[src/rtl/rob_channel_pkg.sv]
// rtl/rob_channel_pkg.sv - shared mpc_types package: reorder channel types and defaults
package mpc_types;

    localparam int ROB_NUM_BANKS  = 4;
    localparam int ROB_DATA_W     = 128;
    localparam int ROB_FIFO_DEPTH = 4;

    typedef logic [$clog2(ROB_NUM_BANKS)-1:0] rob_bank_id_t;
    typedef logic [ROB_DATA_W-1:0]            rob_data_t;

endpackage

[src/rtl/rob_bank_fifo.sv]
// rtl/rob_bank_fifo.sv - per-bank sync FIFO with wrap-flag pointers and combinational head
module rob_bank_fifo #(
    parameter int DEPTH = 4,
    parameter int W     = 128
) (
    input  logic         clk,
    input  logic         rst_n,
    input  logic         push,
    input  logic         pop,
    input  logic [W-1:0] wdata,
    output logic [W-1:0] rdata,
    output logic         full,
    output logic         empty
);

    localparam int AW = $clog2(DEPTH);

    logic [AW:0]  wr_ptr;
    logic [AW:0]  rd_ptr;
    logic [W-1:0] mem [DEPTH];
    logic         do_push;
    logic         do_pop;

    // MSB is the wrap flag; pointers count modulo 2*DEPTH
    assign full    = (wr_ptr[AW-1:0] == rd_ptr[AW-1:0]) && (wr_ptr[AW] != rd_ptr[AW]);
    assign empty   = (wr_ptr == rd_ptr);
    assign do_push = push & ~full;
    assign do_pop  = pop & ~empty;
    assign rdata   = mem[rd_ptr[AW-1:0]];

    always_ff @(posedge clk or negedge rst_n) begin
        if (!rst_n) begin
            wr_ptr <= '0;
            rd_ptr <= '0;
        end else begin
            if (do_push) wr_ptr <= wr_ptr + 1'b1;
            if (do_pop)  rd_ptr <= rd_ptr + 1'b1;
        end
    end

    // Storage carries no reset: emptiness is defined purely by the pointers
    always_ff @(posedge clk) begin
        if (do_push) mem[wr_ptr[AW-1:0]] <= wdata;
    end

endmodule

[src/rtl/rob_channel.sv]
// rtl/rob_channel.sv - kob-ordered reorder responder; ROB_CHANNEL_BYPASS_EN enables empty-FIFO bypass
module rob_channel
    import mpc_types::*;
#(
    parameter int NUM_BANKS  = ROB_NUM_BANKS,
    parameter int DATA_W     = ROB_DATA_W,
    parameter int FIFO_DEPTH = ROB_FIFO_DEPTH
) (
    input  logic                              clk,
    input  logic                              rst_n,
    input  logic [NUM_BANKS-1:0]              bank_rsp_valid,
    output logic [NUM_BANKS-1:0]              bank_rsp_ready,
    input  logic [NUM_BANKS-1:0][DATA_W-1:0]  bank_rsp_data,
    input  logic                              kob_req,
    input  logic [$clog2(NUM_BANKS)-1:0]      kob_bank_id,
    output logic                              kob_ack,
    output logic                              rsp_valid,
    input  logic                              rsp_ready,
    output logic [DATA_W-1:0]                 rsp_data
);

    localparam int ID_W = $clog2(NUM_BANKS);

    logic [NUM_BANKS-1:0] full;
    logic [NUM_BANKS-1:0] empty;
    logic [NUM_BANKS-1:0] push;
    logic [NUM_BANKS-1:0] pop;
    logic [DATA_W-1:0]    head [NUM_BANKS];
    logic                 out_free;
    logic                 fifo_ack;
    logic                 bypass;
    logic [DATA_W-1:0]    load_data;

    assign bank_rsp_ready = ~full;
    assign out_free       = ~rsp_valid | rsp_ready;
    assign fifo_ack       = kob_req & ~empty[kob_bank_id] & out_free;

`ifdef ROB_CHANNEL_BYPASS_EN
    // Head bank has nothing buffered but is presenting the beat right now
    assign bypass    = kob_req & empty[kob_bank_id] & bank_rsp_valid[kob_bank_id] & out_free;
    assign load_data = bypass ? bank_rsp_data[kob_bank_id] : head[kob_bank_id];
`else
    assign bypass    = 1'b0;
    assign load_data = head[kob_bank_id];
`endif

    assign kob_ack = fifo_ack | bypass;

    for (genvar b = 0; b < NUM_BANKS; b++) begin : g_bank
        logic is_head;

        assign is_head = (kob_bank_id == ID_W'(b));
        assign push[b] = bank_rsp_valid[b] & ~full[b] & ~(bypass & is_head);
        assign pop[b]  = fifo_ack & is_head;

        rob_bank_fifo #(
            .DEPTH (FIFO_DEPTH),
            .W     (DATA_W)
        ) u_fifo (
            .clk   (clk),
            .rst_n (rst_n),
            .push  (push[b]),
            .pop   (pop[b]),
            .wdata (bank_rsp_data[b]),
            .rdata (head[b]),
            .full  (full[b]),
            .empty (empty[b])
        );
    end

    // A reload on kob_ack wins over the clear from a completed handshake
    always_ff @(posedge clk or negedge rst_n) begin
        if (!rst_n) begin
            rsp_valid <= 1'b0;
            rsp_data  <= '0;
        end else if (kob_ack) begin
            rsp_valid <= 1'b1;
            rsp_data  <= load_data;
        end else if (rsp_ready) begin
            rsp_valid <= 1'b0;
        end
    end

endmodule

[config.mk]
export PLATFORM = asap7
export DESIGN_NAME = rob_channel
export DESIGN_NICKNAME = d
export VERILOG_FILES = /design/src/rtl/rob_channel_pkg.sv /design/src/rtl/rob_bank_fifo.sv /design/src/rtl/rob_channel.sv
export SDC_FILE = /design/constraint.sdc
export NUM_CORES = 2
export LEC_CHECK = 0
export ABC_AREA = 1
export BUFFER_PORTS_ARGS = -buffer_cell BUFx2_ASAP7_75t_R
export CORE_MARGIN = 1
export CORE_UTILIZATION = 40
export CORNER = TC
export CTS_CLUSTER_SIZE = 14
export DETAILED_ROUTE_END_ITERATION = 6
export PLACE_DENSITY_LB_ADDON = 0.12
export SLEW_MARGIN = 20
export SYNTH_ARGS = -nofsm -noshare
export SYNTH_HDL_FRONTEND = slang
export SYNTH_HIERARCHICAL = 1
export SYNTH_MINIMUM_KEEP_SIZE = 0
export SYNTH_SLANG_ARGS = --single-unit
[constraint.sdc]
# times in ps, capacitances in fF
create_clock -name clk -period 651 [get_ports clk]
set_input_delay 97.65 -clock clk [delete_from_list [all_inputs] [get_ports clk]]
set_output_delay 97.65 -clock clk [all_outputs]
set_load 2 [all_outputs]
[asap7_excerpts/config.mk]
# Some lines of asap7/config.mk
# The design's config.mk overrides what is set with ?=.
export DONT_USE_CELLS          = *x1p*_ASAP7* *xp*_ASAP7*
export DONT_USE_CELLS          += SDF* ICG*
export IO_PLACER_H             ?= M4
export IO_PLACER_V             ?= M5
export PLACE_DENSITY ?= 0.60
export MIN_ROUTING_LAYER       ?= M2
export MIN_CLK_ROUTING_LAYER   ?= M4
export MAX_ROUTING_LAYER       ?= M7
[asap7_excerpts/tech.lef]
# Some lines of asap7/lef/asap7_tech_1x_201209.lef
LAYER M2
  TYPE ROUTING ;
  DIRECTION HORIZONTAL ;
  WIDTH 0.018 ;
  PITCH 0.045 0.036 ;
END M2
LAYER M3
  TYPE ROUTING ;
  DIRECTION VERTICAL ;
  PITCH 0.036 ;
  WIDTH 0.018 ;
END M3
LAYER M4
  TYPE ROUTING ;
  DIRECTION HORIZONTAL ;
  PITCH 0.048 ;
  WIDTH 0.024 ;
END M4
LAYER M5
  TYPE ROUTING ;
  DIRECTION VERTICAL ;
  PITCH 0.048 ;
  WIDTH 0.024 ;
END M5
LAYER M6
  TYPE ROUTING ;
  DIRECTION HORIZONTAL ;
  PITCH 0.064 ;
  WIDTH 0.032 ;
END M6
LAYER M7
  TYPE ROUTING ;
  DIRECTION VERTICAL ;
  PITCH 0.064 ;
  WIDTH 0.032 ;
  TYPE ROUTING ;
  DIRECTION VERTICAL ;
END M7
# Some lines of asap7/lef/asap7sc7p5t_28_R_1x_220121a.lef
SITE asap7sc7p5t
  CLASS CORE ;
  SIZE 0.054 BY 0.270 ;
END asap7sc7p5t
[asap7_excerpts/setRC.tcl]
# Some lines of asap7/setRC.tcl
# Resistance in kohm and capacitance in fF, per um of wire. Final timing uses extracted values instead.
set_layer_rc -layer M2 -resistance 4.62311E-02 -capacitance 1.84542E-01
set_layer_rc -layer M3 -resistance 3.63251E-02 -capacitance 1.53955E-01
set_layer_rc -layer M4 -resistance 2.03083E-02 -capacitance 1.89434E-01
set_layer_rc -layer M5 -resistance 1.93005E-02 -capacitance 1.71593E-01
set_layer_rc -layer M6 -resistance 1.18619E-02 -capacitance 1.76146E-01
set_layer_rc -layer M7 -resistance 1.25311E-02 -capacitance 1.47030E-01
set_wire_rc -signal -resistance 3.23151E-02 -capacitance 1.73323E-01
set_wire_rc -clock -resistance 5.13971E-02 -capacitance 1.44549E-01
[asap7_excerpts/cells.lib]
/* Excerpt of the cell library that the flow read, with its values unchanged. It holds, for a
   selection of cell families, the type with the most total area after synthesis. It also covers
   part of the worst setup path after layout. Delay tables are given for some arcs of that path, cut
   to the rows and columns near its slews and loads. Units and nominal conditions, the same in each
   file, are given once. Other cells, attributes and tables are omitted. */
/* asap7/lib/NLDM/asap7sc7p5t_INVBUF_RVT_TT_nldm_220122.lib.gz */
library (asap7sc7p5t_INVBUF_RVT_TT_nldm_211120) {
  delay_model : table_lookup;
  capacitive_load_unit (1,ff);
  leakage_power_unit : "1pW";
  time_unit : "1ps";
  voltage_unit : "1V";
  nom_temperature : 25;
  nom_voltage : 0.7;
  operating_conditions (PVT_0P7V_25C) {
    process : 1;
    temperature : 25;
    voltage : 0.7;
  }
  lu_table_template (delay_template_7x7_x1) {
    variable_1 : input_net_transition;
    variable_2 : total_output_net_capacitance;
  }
  cell (BUFx2_ASAP7_75t_R) {
    area : 0.0729;
    leakage_power () {
      value : 136.426;
    }
    pin (Y) {
      direction : output;
      function : "A";
    }
    pin (A) {
      direction : input;
      capacitance : 0.534279;
    }
  }
  cell (BUFx3_ASAP7_75t_R) {
    area : 0.08748;
    pin (Y) {
      direction : output;
      function : "A";
      timing () {
        related_pin : "A";
        timing_sense : positive_unate;
        timing_type : combinational;
        cell_rise (delay_template_7x7_x1) {
          index_1 ("40, 80");
          index_2 ("23.04, 46.08, 92.16");
          values ( \
            "55.5787, 85.9752, 146.954", \
            "62.842, 93.3083, 154.336" \
          );
        }
      }
    }
    pin (A) {
      direction : input;
      capacitance : 0.62959;
    }
  }
  cell (INVx1_ASAP7_75t_R) {
    area : 0.04374;
    leakage_power () {
      value : 51.1588;
    }
    pin (Y) {
      direction : output;
      function : "!A";
      timing () {
        related_pin : "A";
        timing_sense : negative_unate;
        timing_type : combinational;
        cell_rise (delay_template_7x7_x1) {
          index_1 ("20, 40, 80");
          index_2 ("0.72, 1.44, 2.88");
          values ( \
            "11.5932, 15.2686, 21.1646", \
            "15.6899, 20.6986, 28.2361", \
            "21.0838, 28.1233, 38.7407" \
          );
        }
      }
    }
    pin (A) {
      direction : input;
      capacitance : 0.619928;
    }
  }
}
/* asap7/lib/NLDM/asap7sc7p5t_OA_RVT_TT_nldm_211120.lib.gz */
library (asap7sc7p5t_OA_RVT_TT_nldm_211120) {
  cell (OAI21x1_ASAP7_75t_R) {
    area : 0.11664;
    leakage_power () {
      value : 140.085;
    }
    pin (Y) {
      direction : output;
      function : "(!A1 * !A2) + (!B)";
    }
    pin (A1) {
      direction : input;
      capacitance : 1.1124;
    }
    pin (A2) {
      direction : input;
      capacitance : 0.952497;
    }
    pin (B) {
      direction : input;
      capacitance : 1.25069;
    }
  }
}
/* asap7/lib/NLDM/asap7sc7p5t_SEQ_RVT_TT_nldm_220123.lib */
library (asap7sc7p5t_SEQ_RVT_TT_nldm_220123) {
  lu_table_template (delay_template_7x7) {
    variable_1 : input_net_transition;
    variable_2 : total_output_net_capacitance;
  }
  cell (DFFASRHQNx1_ASAP7_75t_R) {
    area : 0.37908;
    pin (QN) {
      direction : output;
      function : "IQN";
      timing () {
        related_pin : "CLK";
        timing_sense : non_unate;
        timing_type : rising_edge;
        cell_rise (delay_template_7x7) {
          index_1 ("10, 20");
          index_2 ("2.88, 5.76, 11.52");
          values ( \
            "66.7304, 80.8384, 105.117", \
            "70.0939, 84.197, 108.496" \
          );
        }
      }
    }
    pin (CLK) {
      direction : input;
      capacitance : 0.462899;
    }
    pin (D) {
      direction : input;
      capacitance : 0.561679;
    }
    pin (RESETN) {
      direction : input;
      capacitance : 0.73979;
    }
    pin (SETN) {
      direction : input;
      capacitance : 1.07945;
    }
    ff (IQN,IQNN) {
      clear : "!SETN";
      clocked_on : "CLK";
      next_state : "!D";
      preset : "!RESETN";
    }
  }
  cell (DFFHQNx1_ASAP7_75t_R) {
    area : 0.2916;
    leakage_power () {
      value : 229.737;
    }
    pin (QN) {
      direction : output;
      function : "IQN";
    }
    pin (CLK) {
      direction : input;
      capacitance : 0.474736;
    }
    pin (D) {
      direction : input;
      capacitance : 0.558822;
    }
    ff (IQN,IQNN) {
      clocked_on : "CLK";
      next_state : "!D";
    }
  }
}
/* asap7/lib/NLDM/asap7sc7p5t_SIMPLE_RVT_TT_nldm_211120.lib.gz */
library (asap7sc7p5t_SIMPLE_RVT_TT_nldm_211120) {
  lu_table_template (delay_template_7x7_x1) {
    variable_1 : input_net_transition;
    variable_2 : total_output_net_capacitance;
  }
  cell (NAND2x1_ASAP7_75t_R) {
    area : 0.08748;
    pin (Y) {
      direction : output;
      function : "(!A) + (!B)";
      timing () {
        related_pin : "B";
        timing_sense : negative_unate;
        timing_type : combinational;
        cell_fall (delay_template_7x7_x1) {
          index_1 ("10, 20, 40, 80");
          index_2 ("0.72, 1.44, 2.88, 5.76");
          values ( \
            "8.14373, 10.2745, 14.4145, 22.6994", \
            "10.2158, 13.1088, 17.7457, 25.9856", \
            "12.9037, 16.8992, 23.1671, 32.7547", \
            "15.9811, 21.3879, 30.0204, 43.0511" \
          );
        }
      }
    }
    pin (A) {
      direction : input;
      capacitance : 0.990183;
    }
    pin (B) {
      direction : input;
      capacitance : 0.990331;
    }
  }
  cell (NAND3x1_ASAP7_75t_R) {
    area : 0.16038;
    leakage_power () {
      value : 116.986;
    }
    pin (Y) {
      direction : output;
      function : "(!A) + (!B) + (!C)";
    }
    pin (A) {
      direction : input;
      capacitance : 1.29358;
    }
    pin (B) {
      direction : input;
      capacitance : 1.26033;
    }
    pin (C) {
      direction : input;
      capacitance : 1.208;
    }
  }
  cell (NOR2x2_ASAP7_75t_R) {
    area : 0.1458;
    pin (Y) {
      direction : output;
      function : "(!A * !B)";
      timing () {
        related_pin : "A";
        timing_sense : negative_unate;
        timing_type : combinational;
        cell_rise (delay_template_7x7_x1) {
          index_1 ("10, 20");
          index_2 ("5.76, 11.52");
          values ( \
            "19.5567, 30.8409", \
            "22.3175, 33.6461" \
          );
        }
      }
    }
    pin (A) {
      direction : input;
      capacitance : 1.93079;
    }
    pin (B) {
      direction : input;
      capacitance : 2.05083;
    }
  }
}
# The excerpt's cells in the synthesized netlist
# synth_cell_usage
lib_cell,count,total_area_um2
DFFHQNx1,2048,597.197
NAND3x1,2177,349.147
OAI21x1,2449,285.651
NAND2x1,2332,204.003
BUFx2,1530,111.537
INVx1,2229,97.496
DFFASRHQNx1,153,57.999
BUFx3,209,18.283
NOR2x2,2,0.292
types not in the excerpt (16),2790,272.602
total,15919,1994.209

# Worst setup path after layout, arc by arc
# Extracted parasitics: loads include the wires, and delays are computed at the effective capacitance, not at the whole load.
# layout_path_start
path_kind,reg2out
launch_clock_arrival_ps,133.2
# layout_arcs
lib_cell,arc,edge_in_out,wire_delay_in_ps,input_slew_ps,fanout,load_cap_fF,arc_delay_ps,t_out_ps
DFFASRHQNx1,CLK to QN,rise to rise,0.0,14.0,4,3.76,72.3,205.5
BUFx3,A to Y,rise to rise,0.3,47.9,23,23.29,52.7,258.4
XNOR2x2,B to Y,rise to fall,3.0,80.1,1,1.00,46.7,308.2
NAND2x1,A to Y,fall to rise,0.1,11.4,3,3.20,22.6,330.8
NOR2x1,B to Y,rise to fall,0.3,35.3,2,4.46,29.5,360.6
NAND2x1,A to Y,fall to rise,1.5,39.5,1,1.08,23.1,385.3
NAND2x1,B to Y,rise to fall,0.1,23.1,1,1.98,15.4,400.8
NOR2x2,A to Y,fall to rise,0.1,18.9,9,10.80,31.3,432.2
NAND2x1,B to Y,rise to fall,0.7,54.2,1,0.72,14.0,446.9
INVx1,A to Y,fall to rise,0.0,20.8,1,0.69,11.6,458.5
BUFx2,A to Y,rise to rise,0.1,12.3,1,4.79,26.4,484.9
# layout_capture
t_arrival_ps,486.5
t_required_ps,553.3
slack_ps,66.9

==> impl_metrics.env <==
export IMPL_grt_max_degree=122
export IMPL_finalMaxSlewViolations=0
export IMPL_async_flop_share_pct=6.95
export IMPL_die_h_um=72.6
export IMPL_fin_setup_tns_ps=0
export IMPL_drtIter0Drc=1854
export IMPL_worstPathCellList="BUFx3 -> XNOR2x2 -> NAND2x1 -> NOR2x1 -> NAND2x1 -> NAND2x1 -> NOR2x2 -> NAND2x1 -> INVx1 -> BUFx2"
export IMPL_io_pins=656
export IMPL_cts_tree="built"
export IMPL_grt_pass1_wl_um=85200
export IMPL_firstDrtPassIters=7
export IMPL_slowest_stage="DFFASRHQNx1"
export IMPL_fmax_mhz=1710
export IMPL_viasPerCell=7.99
export IMPL_syn_to_final_growth_pct=8.05
export IMPL_syn_cell_area_um2=1990
export IMPL_power_density_nw_per_um2=13700
export IMPL_yosysWarnings=36
export IMPL_irDropWorstVdd_v=0.00853
export IMPL_tightest_slew_ps=287
export IMPL_fin_crit_sh_pct=89.7
export IMPL_finalNonFillerCells=17400
export IMPL_cts_root_buf="BUFx16f"
export IMPL_clockBufferDepth=4
export IMPL_cpPeakStageDelay_ps=72
export IMPL_post_dp_hpwl_um=42700
export IMPL_post_drt_wl_per_cell_um=3.61
export IMPL_crit_type="reg -> out"
export IMPL_crit_top_cell="NAND2x1"
export IMPL_netlist_top_cells_area="DFFHQNx1, NAND3x1, OAI21x1"
export IMPL_finalSetupViolCount=0
export IMPL_clk_pin_slew_worst_paths_ps=16
export IMPL_path_max_fanout=23
export IMPL_min_path_type="in -> reg"
export IMPL_hold_viol_final=0
export IMPL_status="finished, final reports clean"
export IMPL_diodes=0
export IMPL_drive_gt1_share_pct=17.7
export IMPL_required_ps=553
export IMPL_wl_m4_um=6500
export IMPL_drv_cap=0
export IMPL_numPortBuffers=655
export IMPL_initial_core_util_pct=40.1
export IMPL_cts_sinks=2201
export IMPL_end_kind="output pin"
export IMPL_ys_flop_type="DFFHQNx1"
export IMPL_grt_usage_pct=13.7
export IMPL_cts_made_buffers=179
export IMPL_drc=0
export IMPL_synth_area_leader_cell="DFFHQNx1"
export IMPL_ys_seq_area_share_pct=32.9
export IMPL_synthCells=15900
export IMPL_dpl_cell_count=16000
export IMPL_maxSlewHeadroom_pct=10.3
export IMPL_wl_m2_um=24400
export IMPL_yosysTopAreaCellShare_pct=29.9
export IMPL_ys_ff_latch=2201
export IMPL_routed_wl_um=62700
export IMPL_clkLatencyLatePin_ps=134
export IMPL_ys_types=25
export IMPL_rows=261
export IMPL_yosys_top_cells_count="OAI21x1, NAND2x1, INVx1"
export IMPL_routed_wl_m3_um=29800
export IMPL_rsz0062_at_grt="no"
export IMPL_core_area_um2=4970
export IMPL_syn_area_per_cell_um2=0.125
export IMPL_ant_nets=0
export IMPL_first_global_vias=116000
export IMPL_gp_congestion=0.596
export IMPL_crit_arrival_ps=486
export IMPL_vias=139000
export IMPL_cp_top_family="simple AND/OR/NAND/NOR gates"
export IMPL_grt_overflow_total=0
export IMPL_fillers=25400
export IMPL_synth_most_common_cell="OAI21x1"
export IMPL_cp_buffers_inverters=3
export IMPL_cp_start_kind="flip-flop"
export IMPL_min_period_ps=584
export IMPL_final_setup_skew_ps=14.8
export IMPL_power_leakage_nw=1660
export IMPL_die_area_um2=5270
export IMPL_final_nets=17000
export IMPL_die_w_um=72.6
export IMPL_final_util_pct=43.3
export IMPL_htreeDepth=4
flip-flops by register name, indices dropped and copies added, names as in the netlist:
| signal | cells |
|---|---|
| g_bank.u_fifo/mem | 2048 |
| rsp_data | 128 |
| g_bank.u_fifo/rd_ptr | 12 |
| g_bank.u_fifo/wr_ptr | 12 |
| rsp_valid | 1 |
metrics by stage:
step           cell area [um2]  worst slack, ps  power [W]  hold WS, ps
2_1_floorplan             2000              261     0.0224         59.6
3_3_place_gp              1970              164     0.0248         60.2
3_5_place_dp              1970              160     0.0248         60.7
4_1_cts                   2130             35.5     0.0293     0.000569
5_1_grt                   2150             39.2     0.0305         16.6
6_report                  2150             66.9     0.0296         29.8
kinds of logic (layout without fill, tap and decap cells):
logic type	after synthesis	in the layout	share of synthesized area [%]
AOI/OAI and AO/OA	3999	3999	22.3
and+or+nand+nor	5593	5593	32.5
buffers and inverters	4085	4585	12.1
xor gates and xnor gates	36	36	0.295
DFF	2201	2201	32.9
other	5	153	0.0110
per-layer routing:
metal | share of wire, % | global-route usage (%) | up-vias
M3 | 48 | 27.4 | 6221
M2 | 39 | 31.4 | 80200
M6 | 0.11 | 0.0845 | 0
M7 | 0 | 0 | -
M5 | 3.1 | 2.69 | 16
M4 | 10 | 5.43 | 840
M1 | - | - | 51400
cell usage in the layout, fill, tap and decap left out:
cell | synthesis | routed
BUFx8 | 0 | 1
AO22x1 | 512 | 512
NAND3x1 | 2177 | 2177
BUFx12f | 0 | 1
AND3x1 | 4 | 4
DFFHQNx1 | 2048 | 2048
BUFx5 | 29 | 1
BUFx10 | 0 | 51
BUFx2 | 1530 | 1804
DFFASRHQNx1 | 153 | 153
NOR2x1 | 552 | 552
CKINVDCx12 | 0 | 3
BUFx4f | 70 | 1
BUFx16f | 0 | 24
XOR2x1 | 8 | 8
AND2x2 | 526 | 526
INVx3 | 1 | 1
XNOR2x2 | 16 | 16
INVx1 | 2229 | 2212
CKINVDCx16 | 0 | 3
INVx8 | 0 | 3
XOR2x2 | 12 | 12
OAI21x1 | 2449 | 2449
BUFx6f | 3 | 108
NOR2x2 | 2 | 2
NAND2x1 | 2332 | 2332
TIEHIx1 | 5 | 153
BUFx24 | 0 | 208
AO21x1 | 1024 | 1024
AOI21x1 | 14 | 14
CKINVDCx20 | 0 | 2
INVx4 | 0 | 17
BUFx3 | 209 | 145
repair_timing:
item	4_1_cts	5_1_grt
gates resized for setup	0	0
setup buffers	0	0
hold endpoints to repair	2070	0
hold buffers	1108	0
cell type report:
class / instances / area, um2 / area share (%)
Clock buffer: 226 / 80.5 / 3.74
Tap cell: 785 / 22.9 / 1.06
Tie cell: 153 / 6.69 / 0.311
Inverter: 2231 / 98.5 / 4.57
Sequential cell: 2201 / 655 / 30.4
Clock inverter: 10 / 3.78 / 0.175
Timing Repair Buffer: 2118 / 189 / 8.78
Multi-Input combinational cell: 9628 / 1100 / 51.0
worst reg2reg max path, stage by stage (launching register included):
cell         delay, ps
DFFASRHQNx1         72
BUFx3               53
XNOR2x2             50
NAND2x1             23
NOR2x1              15
INVx1               14
AND2x2              25
INVx1               11
AOI21x1             29
BUFx24              39
BUFx24             120
NAND3x1             59
BUFx2               26
NAND2x1              9
final timing paths:
kind                       slack (ps)  depth (start not counted)                        start                            to
max                                67                         10   g_bank[1].u_fifo/rd_ptr[1]                       kob_ack
min                                30                          4           bank_rsp_data[123]  g_bank[0].u_fifo/mem[1][123]
max reg2reg                        87                         13   g_bank[1].u_fifo/rd_ptr[1]   g_bank[1].u_fifo/mem[3][95]
min reg2reg                        61                          3  g_bank[1].u_fifo/mem[2][89]   g_bank[1].u_fifo/mem[2][89]
max in group asynchronous         481                          6                        rst_n                  rsp_data[52]
min in group asynchronous          45                          5                        rst_n                 rsp_data[105]
report_power, final:
group / internal, W / leakage [nW] / switching (W)
Combinational: 0.00541 / 1030 / 0.0116
Sequential: 0.00741 / 493 / 0.000687
Clock: 0.00278 / 133 / 0.00165
Total: 0.0156 / 1660 / 0.0140
Note: power is estimated with default switching activity, not from simulation.
